--- config.mk ---
export PLATFORM = asap7
export DESIGN_NAME = uart_rx_axis
export DESIGN_NICKNAME = d
export VERILOG_FILES = /design/src/rtl/uart_axis_pkg.sv /design/src/rtl/axis_fifo.sv /design/src/rtl/uart_rx_axis.sv
export SDC_FILE = /design/constraint.sdc
export NUM_CORES = 1
export LEC_CHECK = 0
export BUFFER_PORTS_ARGS = -buffer_cell BUFx4_ASAP7_75t_R
export CORE_MARGIN = 3
export CORE_UTILIZATION = 25
export CORNER = TC
export CTS_CLUSTER_DIAMETER = 50
export DETAILED_ROUTE_END_ITERATION = 8
export PLACE_DENSITY = 0.49
export SLEW_MARGIN = 20
export SYNTH_ARGS = -nofsm -noshare
export SYNTH_HDL_FRONTEND = slang
export SYNTH_SLANG_ARGS = --single-unit
--- constraint.sdc ---
# times in ps, capacitances in fF
create_clock -name axis_aclk_i -period 380 [get_ports axis_aclk_i]
set_clock_uncertainty 20 [all_clocks]
set_input_delay 19 -clock axis_aclk_i [delete_from_list [all_inputs] [get_ports axis_aclk_i]]
set_output_delay 19 -clock axis_aclk_i [all_outputs]
set_load 10 [all_outputs]
--- src/rtl/uart_axis_pkg.sv ---
// Shared types and constants for the UART-to-AXI-Stream receiver.
// Also provides the helper used to size FIFO level counters.
package uart_axis_pkg;

  typedef enum logic [1:0] {
    IDLE  = 2'd0,
    START = 2'd1,
    DATA  = 2'd2,
    STOP  = 2'd3
  } rx_state_t;

  localparam int DATA_BITS = 8;

  // A level counter must represent 0..depth inclusive.
  function automatic int level_width(input int depth);
    return $clog2(depth) + 1;
  endfunction

endpackage

--- src/rtl/axis_fifo.sv ---
// Synchronous show-ahead FIFO: pop_data is always the head entry.
// A push is accepted when full only if a pop happens in the same cycle.
module axis_fifo
  import uart_axis_pkg::*;
#(
  parameter int WIDTH = 8,
  parameter int DEPTH = 8
) (
  input  logic                          clk,
  input  logic                          rst,
  input  logic                          push,
  input  logic [WIDTH-1:0]              push_data,
  input  logic                          pop,
  output logic [WIDTH-1:0]              pop_data,
  output logic                          full,
  output logic                          empty,
  output logic [$clog2(DEPTH):0]        level
);

  localparam int AW = $clog2(DEPTH);
  localparam int LW = level_width(DEPTH);

  logic [WIDTH-1:0] mem [DEPTH];
  logic [AW-1:0]    wr_ptr;
  logic [AW-1:0]    rd_ptr;
  logic [LW-1:0]    count;
  logic             push_ok;
  logic             pop_ok;

  assign full     = (count == LW'(DEPTH));
  assign empty    = (count == '0);
  assign level    = count;
  assign pop_data = mem[rd_ptr];
  assign pop_ok   = pop && !empty;
  assign push_ok  = push && (!full || pop_ok);

  // Storage is cleared on reset so the head reads zero out of reset.
  always_ff @(posedge clk) begin
    if (rst) begin
      for (int i = 0; i < DEPTH; i++) mem[i] <= '0;
      wr_ptr <= '0;
      rd_ptr <= '0;
      count  <= '0;
    end else begin
      if (push_ok) begin
        mem[wr_ptr] <= push_data;
        wr_ptr      <= wr_ptr + 1'b1;
      end
      if (pop_ok) rd_ptr <= rd_ptr + 1'b1;
      case ({push_ok, pop_ok})
        2'b10:   count <= count + 1'b1;
        2'b01:   count <= count - 1'b1;
        default: count <= count;
      endcase
    end
  end

endmodule

--- src/rtl/uart_rx_axis.sv ---
// UART receiver (8N1, LSB first) feeding an AXI-Stream master through a FIFO.
// valid/ready: a byte transfers on any rising edge where tvalid and tready are both high.
module uart_rx_axis
  import uart_axis_pkg::*;
#(
  parameter int CLKS_PER_BIT    = 434,
  parameter int FIFO_DEPTH      = 8,
  parameter int AXIS_DATA_WIDTH = 8
) (
  input  logic                          axis_aclk_i,
  input  logic                          axis_reset_i,
  input  logic                          uart_rx_i,
  output logic                          m_axis_tvalid_o,
  input  logic                          m_axis_tready_i,
  output logic [AXIS_DATA_WIDTH-1:0]    m_axis_tdata_o,
  output logic [$clog2(FIFO_DEPTH):0]   fifo_level_o,
  output logic                          frame_err_o,
  output logic                          overrun_o,
  output rx_state_t                     state_o
);

  localparam int CW = $clog2(CLKS_PER_BIT);
  localparam logic [CW-1:0] FULL_CNT = CW'(CLKS_PER_BIT - 1);
  localparam logic [CW-1:0] HALF_CNT = CW'(CLKS_PER_BIT / 2 - 1);
  localparam logic [2:0]    LAST_BIT = 3'(DATA_BITS - 1);

  logic                 rx_meta;
  logic                 rx_s;
  rx_state_t            state_q, state_d;
  logic [CW-1:0]        cnt_q, cnt_d;
  logic [2:0]           bit_q, bit_d;
  logic [DATA_BITS-1:0] shift_q, shift_d;
  logic                 push;
  logic                 frame_err_d;
  logic                 pop;
  logic                 fifo_full;
  logic                 fifo_empty;

  assign state_o = state_q;

  always_ff @(posedge axis_aclk_i) begin
    if (axis_reset_i) begin
      rx_meta <= 1'b1;
      rx_s    <= 1'b1;
    end else begin
      rx_meta <= uart_rx_i;
      rx_s    <= rx_meta;
    end
  end

  always_ff @(posedge axis_aclk_i) begin
    if (axis_reset_i) begin
      state_q     <= IDLE;
      cnt_q       <= '0;
      bit_q       <= '0;
      shift_q     <= '0;
      frame_err_o <= 1'b0;
      overrun_o   <= 1'b0;
    end else begin
      state_q     <= state_d;
      cnt_q       <= cnt_d;
      bit_q       <= bit_d;
      shift_q     <= shift_d;
      frame_err_o <= frame_err_d;
      overrun_o   <= push && fifo_full && !pop;
    end
  end

  // Start bit is checked at its midpoint; every later sample lands mid-bit.
  always_comb begin
    state_d     = state_q;
    cnt_d       = cnt_q + 1'b1;
    bit_d       = bit_q;
    shift_d     = shift_q;
    push        = 1'b0;
    frame_err_d = 1'b0;
    case (state_q)
      IDLE: begin
        cnt_d = '0;
        if (!rx_s) state_d = START;
      end
      START: begin
        if (cnt_q == HALF_CNT) begin
          cnt_d = '0;
          if (!rx_s) begin
            state_d = DATA;
            bit_d   = '0;
          end else begin
            state_d = IDLE;
          end
        end
      end
      DATA: begin
        if (cnt_q == FULL_CNT) begin
          cnt_d   = '0;
          shift_d = {rx_s, shift_q[DATA_BITS-1:1]};
          bit_d   = bit_q + 1'b1;
          if (bit_q == LAST_BIT) state_d = STOP;
        end
      end
      STOP: begin
        if (cnt_q == FULL_CNT) begin
          cnt_d   = '0;
          state_d = IDLE;
          if (rx_s) push = 1'b1;
          else      frame_err_d = 1'b1;
        end
      end
      default: state_d = IDLE;
    endcase
  end

  assign pop             = m_axis_tvalid_o && m_axis_tready_i;
  assign m_axis_tvalid_o = !fifo_empty;

  axis_fifo #(
    .WIDTH (AXIS_DATA_WIDTH),
    .DEPTH (FIFO_DEPTH)
  ) u_fifo (
    .clk       (axis_aclk_i),
    .rst       (axis_reset_i),
    .push      (push),
    .push_data (shift_q),
    .pop       (pop),
    .pop_data  (m_axis_tdata_o),
    .full      (fifo_full),
    .empty     (fifo_empty),
    .level     (fifo_level_o)
  );

endmodule

==> results of run 1 <==
-- cell usage in the layout (no fill, tap or decap), drive strengths merged, types with 9 or more instances in the layout --
master and count:
OR2 14, NAND2 63, INV 60, AND2 17
OR3 50, BUF 61, AO21 33, OA21 11
OAI21 41, OA211 59, AND4 10, DFFHQN 103
AND3 18, NOR2 9
-- worst paths after layout --
path | start | to | slack [ps] | cells past startpoint
worst max register to register | cnt_q[7]$_SDFF_PP0_ | u_fifo.level[2]$_SDFFE_PP0P_ | 31 | 10
worst min register to register | rx_meta$_SDFF_PP1_ | rx_s$_SDFF_PP1_ | 25 | 1
worst max-delay path | register | m_axis_tdata_o[4] | 12 | 6
worst min-delay path | m_axis_tready_i | overrun_o$_SDFF_PP0_ | 4 | 5
-- Yosys cell counts (all sizes together) (10+ instances only) --
| cell | n |
|---|---|
| DFFHQN | 103 |
| NAND2 | 63 |
| OA211 | 59 |
| INV | 58 |
| OR3 | 50 |
| BUF | 44 |
| OAI21 | 41 |
| AO21 | 33 |
| AND3 | 18 |
| AND2 | 17 |
| OR2 | 14 |
| OA21 | 11 |
| AND4 | 10 |
-- sequential cells by signal, summed over array words and instances (netlist names), named ones only --
register and cells:
bit_q 3, cnt_q 9, frame_err_o 1, overrun_o 1
rx_meta 1, rx_s 1, shift_q 8, state_o 2
u_fifo.level 4, u_fifo.mem 64, u_fifo.rd_ptr 3, u_fifo.wr_ptr 3
-- stage by stage --
stage	hold WS [ps]	instance area (µm²)	setup WS, ps	power (W)	instances
6_report	4.30	80.8	11.9	0.000607	715
5_1_grt	2.79	80.8	5.09	0.000625	715
4_1_cts	1.73	80.6	2.25	0.000610	715
3_5_place_dp	26.7	78.1	36.0	0.000428	693
3_3_place_gp	26.9	78.1	39.4	0.000428	693
2_1_floorplan	9.12	74.4	31.1	0.000410	571
-- cells by family after synthesis --
kind of cell | count (synthesis) | synth area share, %
AO/OA/AOI/OAI | 157 | 23.6
XOR/XNOR | 5 | 1.08
adder cells (fa/ha/maj) | 1 | 0.275
buffers and inverters | 102 | 8.73
flip-flops | 103 | 40.4
AND/OR/NAND/NOR | 203 | 25.9
-- critical path, stage by stage, from the launching register on --
cell,delay [ps]
DFFHQNx1_ASAP7_75t_R,58
BUFx10_ASAP7_75t_R,32
INVx5_ASAP7_75t_R,20
OA211x2_ASAP7_75t_R,43
AO21x1_ASAP7_75t_R,23
OA21x2_ASAP7_75t_R,25
BUFx4_ASAP7_75t_R,36
-- power groups by stage --
stage | registers (W) | logic, W | clock network (W)
after floorplan | 0.000345 | 0.0000650 | 0
after global placement | 0.000343 | 0.0000846 | 0
after detailed placement | 0.000343 | 0.0000848 | 0
after CTS | 0.000329 | 0.0000861 | 0.000195
after global routing | 0.000329 | 0.0000905 | 0.000205
final | 0.000329 | 0.0000862 | 0.000192
-- layout make-up --
class                   count  area (µm²)  area share, %
clock inverters             3       0.467          0.578
multi-input cells         366        37.8           46.8
flip-flops and latches    103        30.0           37.2
inverters                  58        2.62           3.25
repair buffers             48        4.58           5.67
clock buffers              13        1.62           2.00
well taps                 124        3.62           4.48
-- repair_timing --
action / 4_1_cts / 5_1_grt
gates cloned: 0 / 0
endpoints found under the hold margin: 23 / 0
setup buffers: 0 / 0
endpoints found under the setup margin: 8 / 8
gates resized for setup: 1 / 9
hold buffers: 6 / 0
-- per-layer routing --
metal,global-route usage (%),part of all wire (%),vias to the layer above
M1,-,-,2009
M2,8.54,44,2909
M3,6.96,47,183
M4,1.53,8.2,11
M5,0.622,0.93,0
M6,0,0,0
M7,0,0,-
==> run summary, run 1 <==
• share of synthesized flip-flops with an asynchronous set or reset: 0%
• Routed WL: 1620 µm
• transition time of the tightest slew-check pin: 131 ps
• last weighted congestion value of the routability-driven placer: 0.522
• worst setup path category: reg2out
• clock latency on the worst-skew pair: 69 ps
• clock transition at the registers of the reported paths: 33 ps
• kind of path behind the tightest hold check: in2reg
• Max transition margin: 59.0%
• Netlist cell types: 32
• syn_nets: 576
• DRC violations left: 0
• final critical delay including setup and external delays: 368 ps
• total number of clock tree sinks: 103
• total M3 wirelength after detailed routing: 759 µm
• unrepaired setup endpoints after global routing: no
• routed length per instance: 2.26 µm
• cell count after synthesis: 571
• Sw Pwr: 0.000168 W
• Syn Std Cell Area: 74.4 µm²
• data arrival time at the worst-slack endpoint: 329 ps
• max capacitance violation total: 0
• Yosys top cell area share: 40.4%
• final worst-path cycle share: 96.9%
• flip-flop cell with the highest count after synthesis: DFFHQNx1_ASAP7_75t_R
• Peak Freq: 2720 MHz
• max-slew violation count: 0
• Worst Setup Start Kind: register
• Antenna Cells: 0
• sequential fraction of the synthesis area: 40.4%
• global-route wire length before repair: 2530 µm
• Synth area leader: DFFHQNx1_ASAP7_75t_R
• mean post-synth cell area: 0.130 µm²
• share of power burned in the clock network: 31.6%
• row cnt: 62
• iteration count of the initial detailed-routing pass: 4
• portion of total power attributed to sequential cells: 54.2%
• top cells by area in the synthesized netlist: DFFHQNx1_ASAP7_75t_R 40%, OA211x2_ASAP7_75t_R 9.3%, NAND2x1_ASAP7_75t_R 6.8%
• largest buffer count on any clock path: 2
• synthesis-to-layout area growth: 8.63%
• count of vias placed by the detailed router: 5112
• number of nets with antenna violations after detailed routing: 0
• number of setup violations in the final report: 0
• Initial Util: 25.9%
• total power density per cell area: 7520 nW/µm²
• total of fill cells in the finished design: 1273
• cell at the root of the clock tree: BUFx4_ASAP7_75t_R
• run status: finished, final reports clean
• clock buffer count from CTS: 9
• number of hold violations in the final report: 0
• flip-flop and latch count after synthesis: 103
• critical path required time: 341 ps
• placed wire-length estimate after detailed placement: 1140 µm
• Sw Ratio: 27.7%
• # H-tree levels: 3
• final core utilization: 28.1%
• critical path endpoint category: primary output
• maximum fanout encountered on the critical timing path: 41
• die footprint: 540 µm²
• TNS Setup: 0 ps
• Leakage: 82.2 nW
• maximum number of pins on one net before global-route repair: 53
• top-level I/O count: 21
• Placeable Area: 287 µm²
• Overflow after GRT: 0
• worst-case vdd ir drop: 1950 µV
• detailed-routing wirelength on M2: 711 µm
• total number of yosys warnings: 1
• part of the power in combinational logic: 14.2%
• total length of routed M4 wires: 132 µm
• iteration-0 DRC count of the detailed router: 105
• vias in the first global route: 4763
• die height: 23.2 µm
• internal power contribution: 0.000439 W
• TritonCTS clock tree: done
• Die X-Extent: 23.2 µm
• overall global routing resource usage: 3.64%
• average vias per placed instance: 7.15
• final net count: 591
• ratio of cells with drive above 1 in the final layout: 30.8%
• port bufs: 20
No activity file was read; power rests on OpenSTA's default activity.
==> inputs of run 2 (changes only) <==
Clock period 380 ps to 368 ps, I/O delays scaled along.
==> run 2 against run 1 <==
Sequential share of layout area shrank 0.18 points. Power grew 7.0%. Cell area grew 0.49%. Critical endpoint is now m_axis_tdata_o[3]. Largest cell class unchanged. Largest power group unchanged. Highest routed layer unchanged.
==> run summary, run 2 (synthesis results as in run 1) <==
• max-slew violation count: 0
• clock latency on the worst-skew pair: 69 ps
• Leakage: 83.4 nW
• final net count: 595
• number of setup violations in the final report: 0
• TNS Setup: 0 ps
• critical path endpoint category: primary output
• Routed WL: 1580 µm
• kind of path behind the tightest hold check: in2reg
• overall global routing resource usage: 3.55%
• Largest regs: u_fifo.mem: 64 flops, cnt_q: 9 flops, shift_q: 8 flops
• row cnt: 62
• iteration-0 DRC count of the detailed router: 137
• iteration count of the initial detailed-routing pass: 4
• clock transition at the registers of the reported paths: 32 ps
• maximum number of pins on one net before global-route repair: 53
• Antenna Cells: 0
• cell at the root of the clock tree: BUFx4_ASAP7_75t_R
• Max transition margin: 59.8%
• top-level I/O count: 21
• global route hottest layer: M2
• global-route wire length before repair: 2470 µm
• routed length per instance: 2.20 µm
• Placeable Area: 287 µm²
• count of vias placed by the detailed router: 5078
• slowest library cell on the worst path: DFFHQNx1_ASAP7_75t_R
• total power density per cell area: 8000 nW/µm²
• worst setup path category: reg2out
• commonest non-fill, non-tap cell in the layout: DFFHQNx1_ASAP7_75t_R
• number of hold violations in the final report: 0
• clock buffer count from CTS: 9
• run status: finished, final reports clean
• fraction of M3 tracks used by global routing: 6.62%
• # H-tree levels: 3
• ratio of cells with drive above 1 in the final layout: 31.1%
• die footprint: 540 µm²
• TritonCTS clock tree: done
• flip-flop count of the largest register after layout: 64
• port bufs: 20
• register name with the most flops: u_fifo.mem
• maximum single-stage delay on the critical path: 71 ps
• Peak Freq: 2830 MHz
• final core utilization: 28.2%
• last weighted congestion value of the routability-driven placer: 0.514
• data arrival time at the worst-slack endpoint: 315 ps
• post-route cell area: 81.2 µm²
• placed cell area: 78.4 µm²
• worst-case vdd ir drop: 2510 µV
• number of nets with antenna violations after detailed routing: 0
• max capacitance violation total: 0
• CP Cell Sequence: BUFx6f > NAND2x1 > OA211x2 > OR3x1 > OA21x2 > BUFx4
• DRC violations left: 0
• Initial Util: 25.9%
• placed wire-length estimate after detailed placement: 1150 µm
• final critical delay including setup and external delays: 353 ps
• critical path required time: 330 ps
• total number of clock tree sinks: 103
• M4 capacity usage during global routing: 1.40%
• average vias per placed instance: 7.06
• Worst Setup Start Kind: register
• unrepaired setup endpoints after global routing: no
• Die X-Extent: 23.2 µm
• transition time of the tightest slew-check pin: 129 ps
• global-route M2 utilization: 8.59%
• die height: 23.2 µm
• largest buffer count on any clock path: 2
• final worst-path cycle share: 96.0%
• synthesis-to-layout area growth: 9.16%
• maximum fanout encountered on the critical timing path: 24
• Overflow after GRT: 0
• vias in the first global route: 4653
• commonest non-fill, non-tap cells in the layout: 103 x DFFHQNx1_ASAP7_75t_R, 59 x OA211x2_ASAP7_75t_R, 58 x NAND2x1_ASAP7_75t_R
## run 2: report_power, final
part | internal (W) | switching, W
registers | 0.000336 | 0.00000346
logic | 0.0000342 | 0.0000580
clock network | 0.000105 | 0.000113
total | 0.000475 | 0.000174
## run 2: final timing paths
kind                 startpoint  slack, ps  depth (start not counted)                            to
min             m_axis_tready_i          5                          5          overrun_o$_SDFF_PP0_
max reg2reg     rx_s$_SDFF_PP1_         24                         10  u_fifo.level[2]$_SDFFE_PP0P_
min reg2reg  rx_meta$_SDFF_PP1_         26                          1               rx_s$_SDFF_PP1_
max                    register         15                          6             m_axis_tdata_o[3]
## run 2: layout make-up
| class | instances | area, µm² |
|---|---|---|
| flip-flops and latches | 103 | 30.0 |
| well taps | 124 | 3.62 |
| fillers | 1267 | 206 |
| inverters | 58 | 2.57 |
| repair buffers | 52 | 4.97 |
| multi-input cells | 366 | 37.8 |
| clock inverters | 2 | 0.190 |
| clock buffers | 14 | 1.95 |
## run 2: metal layers
| layer | wire, µm | share of wire, % |
|---|---|---|
| M7 | 0 | 0 |
| M5 | 15 | 0.95 |
| M6 | 0 | 0 |
| M4 | 136 | 8.6 |
| M2 | 698 | 44 |
| M3 | 732 | 46 |
## run 2: worst max-delay path: cells and delay by family, from the launching register on
kind / cells / cell delay [ps]
compound gates: 2 / 57
buf+inv: 2 / 71
flops: 1 / 71
simple gates: 2 / 42
## run 2: metrics by stage
stage | setup slack, ps | std cells | power [W] | hold slack [ps]
floorplan | 19.1 | 571 | 0.000423 | 8.52
global placement | 30.6 | 697 | 0.000444 | 27.4
detailed placement | 27.8 | 697 | 0.000444 | 27.4
CTS | 0.0416 | 718 | 0.000651 | 1.27
global route | 0.294 | 719 | 0.000668 | 1.23
finish | 14.6 | 719 | 0.000650 | 5.15
## run 2: timing repair
action / CTS / global route
setup buffers: 0 / 1
hold buffers: 5 / 0
resized for setup: 1 / 11
endpoints found under the hold margin: 3 / 0
setup endpoints to repair: 3 / 8
==> inputs of run 3 (changes only) <==
Settings changed: PLACE_DENSITY 0.49 to default, PLACE_DENSITY_LB_ADDON from default to 0.15.
==> run 3 against run 2 <==
Wire length rose by 2.9%. Cell count rose by 0.14%. Setup slack got worse by 0.28 ps. Via count down 2.1%. First-iteration DRC count stayed put. Die area unchanged. Worst hold slack lost 1.4 ps. Clock power grew 5%. Count of clock-buffer cells in the layout fell by 2. Largest power group unchanged. Critical path depth is the same. Fmax about the same.
==> run summary, run 3 (synthesis results as in run 1) <==
• run status: finished, final reports clean
• port bufs: 20
• synthesis-to-layout area growth: 9.39%
• row cnt: 62
• number of setup violations in the final report: 0
• routed length per instance: 2.26 µm
• cell at the root of the clock tree: BUFx4_ASAP7_75t_R
• number of hold violations in the final report: 0
• flip-flop count of the largest register after layout: 64
• total design power: 0.000658 W
• number of buffers inserted by post-CTS setup repair: 0
• TritonCTS clock tree: done
• TNS Setup: 0 ps
• final critical delay including setup and external delays: 354 ps
• critical path buffer and inverter count: 2
• die footprint: 540 µm²
• final worst-path cycle share: 96.1%
• Sw Ratio: 27.3%
• placed wire-length estimate after detailed placement: 1190 µm
• critical path endpoint category: primary output
• Antenna Cells: 0
• DRC violations left: 0
• slowest library cell on the worst path: DFFHQNx2_ASAP7_75t_R
• last weighted congestion value of the routability-driven placer: 0.511
• max capacitance violation total: 0
• Initial Util: 25.9%
• max-slew violation count: 0
• worst-case reg-to-reg path depth: 6
• data arrival time at the worst-slack endpoint: 315 ps
• maximum number of pins on one net before global-route repair: 53
• Largest regs: u_fifo.mem: 64 flops, cnt_q: 9 flops, shift_q: 8 flops
• worst setup path category: reg2out
• kind of path behind the tightest hold check: in2reg
• count of vias placed by the detailed router: 4972
• Peak Freq: 2830 MHz
• Overflow after GRT: 0
• clock transition at the registers of the reported paths: 31 ps
• Crit Reg-Reg Endpoint: u_fifo.mem[7][3]$_SDFFCE_PN0P_
• iteration count of the initial detailed-routing pass: 4
• die height: 23.2 µm
• largest buffer count on any clock path: 2
• Max transition margin: 61.2%
• unrepaired setup endpoints after global routing: yes
• commonest non-fill, non-tap cell in the layout: DFFHQNx1_ASAP7_75t_R
• Hold Path Origin: m_axis_tready_i
• commonest non-fill, non-tap cells in the layout: 102 x DFFHQNx1_ASAP7_75t_R, 59 x OA211x2_ASAP7_75t_R, 58 x NAND2x1_ASAP7_75t_R
• total number of clock tree sinks: 103
• iteration-0 DRC count of the detailed router: 137
• vias in the first global route: 4602
• Worst Setup Start Kind: register
• portion of total power attributed to sequential cells: 51.6%
• Crit Reg-Reg Startpoint: cnt_q[2]$_SDFF_PP0_
• maximum fanout encountered on the critical timing path: 16
• Placeable Area: 287 µm²
• worst-case vdd ir drop: 2220 µV
• Hold Path Depth: 5
• number of nets with antenna violations after detailed routing: 0
• overall global routing resource usage: 3.62%
• register name with the most flops: u_fifo.mem
• top-level I/O count: 21
• reg-to-reg slack, setup: 22 ps
• Die X-Extent: 23.2 µm
• Routed WL: 1630 µm
• CP Cell Sequence: BUFx6f > NAND2x1 > OA211x2 > OR3x1 > OA21x2 > BUFx4
• Leakage: 83.7 nW
• critical path required time: 330 ps
• global-route wire length before repair: 2480 µm
• part of the power in combinational logic: 13.8%
• transition time of the tightest slew-check pin: 124 ps
• clock latency on the worst-skew pair: 71 ps
• # H-tree levels: 3
• maximum single-stage delay on the critical path: 75 ps
• Worst path top cell family by delay: flip-flops
• average vias per placed instance: 6.91
• share of power burned in the clock network: 34.6%
• total power density per cell area: 8090 nW/µm²
• internal power contribution: 0.000479 W
• endpoint of the worst hold-timing path: overrun_o$_SDFF_PP0_
• Sw Pwr: 0.000180 W
• clock buffer count from CTS: 9
• ratio of cells with drive above 1 in the final layout: 31.2%
• final net count: 596
[run 3: layout make-up]
cell class              instances  area, µm²
fillers                      1284        206
multi-input cells             366       37.8
flip-flops and latches        103       30.0
repair buffers                 53       5.02
well taps                     124       3.62
inverters                      58       2.55
clock buffers                  12       1.91
clock inverters                 4      0.365
[run 3: worst max-delay path by stage]
| stage | start | end | slack, ps | cells past startpoint |
|---|---|---|---|---|
| final | register | m_axis_tdata_o[5] | 14 | 6 |
| after global routing | register | m_axis_tdata_o[7] | -0.9 | 5 |
| after CTS | register | m_axis_tdata_o[7] | 0.2 | 6 |
| after detailed placement | rx_s$_SDFF_PP1_ | u_fifo.level[2]$_SDFFE_PP0P_ | 26 | 10 |
| after global placement | rx_s$_SDFF_PP1_ | u_fifo.level[2]$_SDFFE_PP0P_ | 29 | 10 |
| after floorplan | cnt_q[1]$_SDFF_PP0_ | u_fifo.level[2]$_SDFFE_PP0P_ | 19 | 10 |
[run 3: power groups by stage]
stage | Combinational (W) | Clock, W | Sequential (W)
after floorplan | 0.0000671 | 0 | 0.000356
after global placement | 0.0000905 | 0 | 0.000355
after detailed placement | 0.0000901 | 0 | 0.000354
after CTS | 0.0000914 | 0.000233 | 0.000340
after global routing | 0.0000962 | 0.000242 | 0.000340
final | 0.0000911 | 0.000228 | 0.000340
[run 3: worst min-delay path: stages]
cell	delay, ps
BUFx2_ASAP7_75t_R	14
BUFx4_ASAP7_75t_R	23
NOR2x1_ASAP7_75t_R	10
AND2x2_ASAP7_75t_R	24
AND4x1_ASAP7_75t_R	20
[run 3: layer usage]
metal / vias up / wire [µm] / GRT usage [%]
M7: - / 0 / 0
M6: 0 / 0 / 0
M5: 0 / 12 / 0.533
M4: 9 / 103 / 1.65
M3: 132 / 781 / 7.04
M2: 2812 / 732 / 8.28
M1: 2019 / - / -
[run 3: timing repair]
| item | CTS | global route |
|---|---|---|
| pin swaps | 0 | 0 |
| hold buffers | 5 | 1 |
| resized for setup | 3 | 9 |
| cloned | 0 | 1 |
| endpoints found under the setup margin | 8 | 8 |
| endpoints found under the hold margin | 3 | 1 |
[run 3: metrics by stage]
stage,setup WS [ps],utilization (%),hold slack (ps),std cells,instance area (µm²)
after floorplan,19.1,-,8.52,571,74.4
after global placement,28.5,27.3,27.8,697,78.4
after detailed placement,25.8,27.3,26.0,697,78.4
after CTS,0.197,28.2,1.48,718,81.1
after global routing,-0.928,28.3,1.46,720,81.3
final,14.3,28.3,3.78,720,81.3
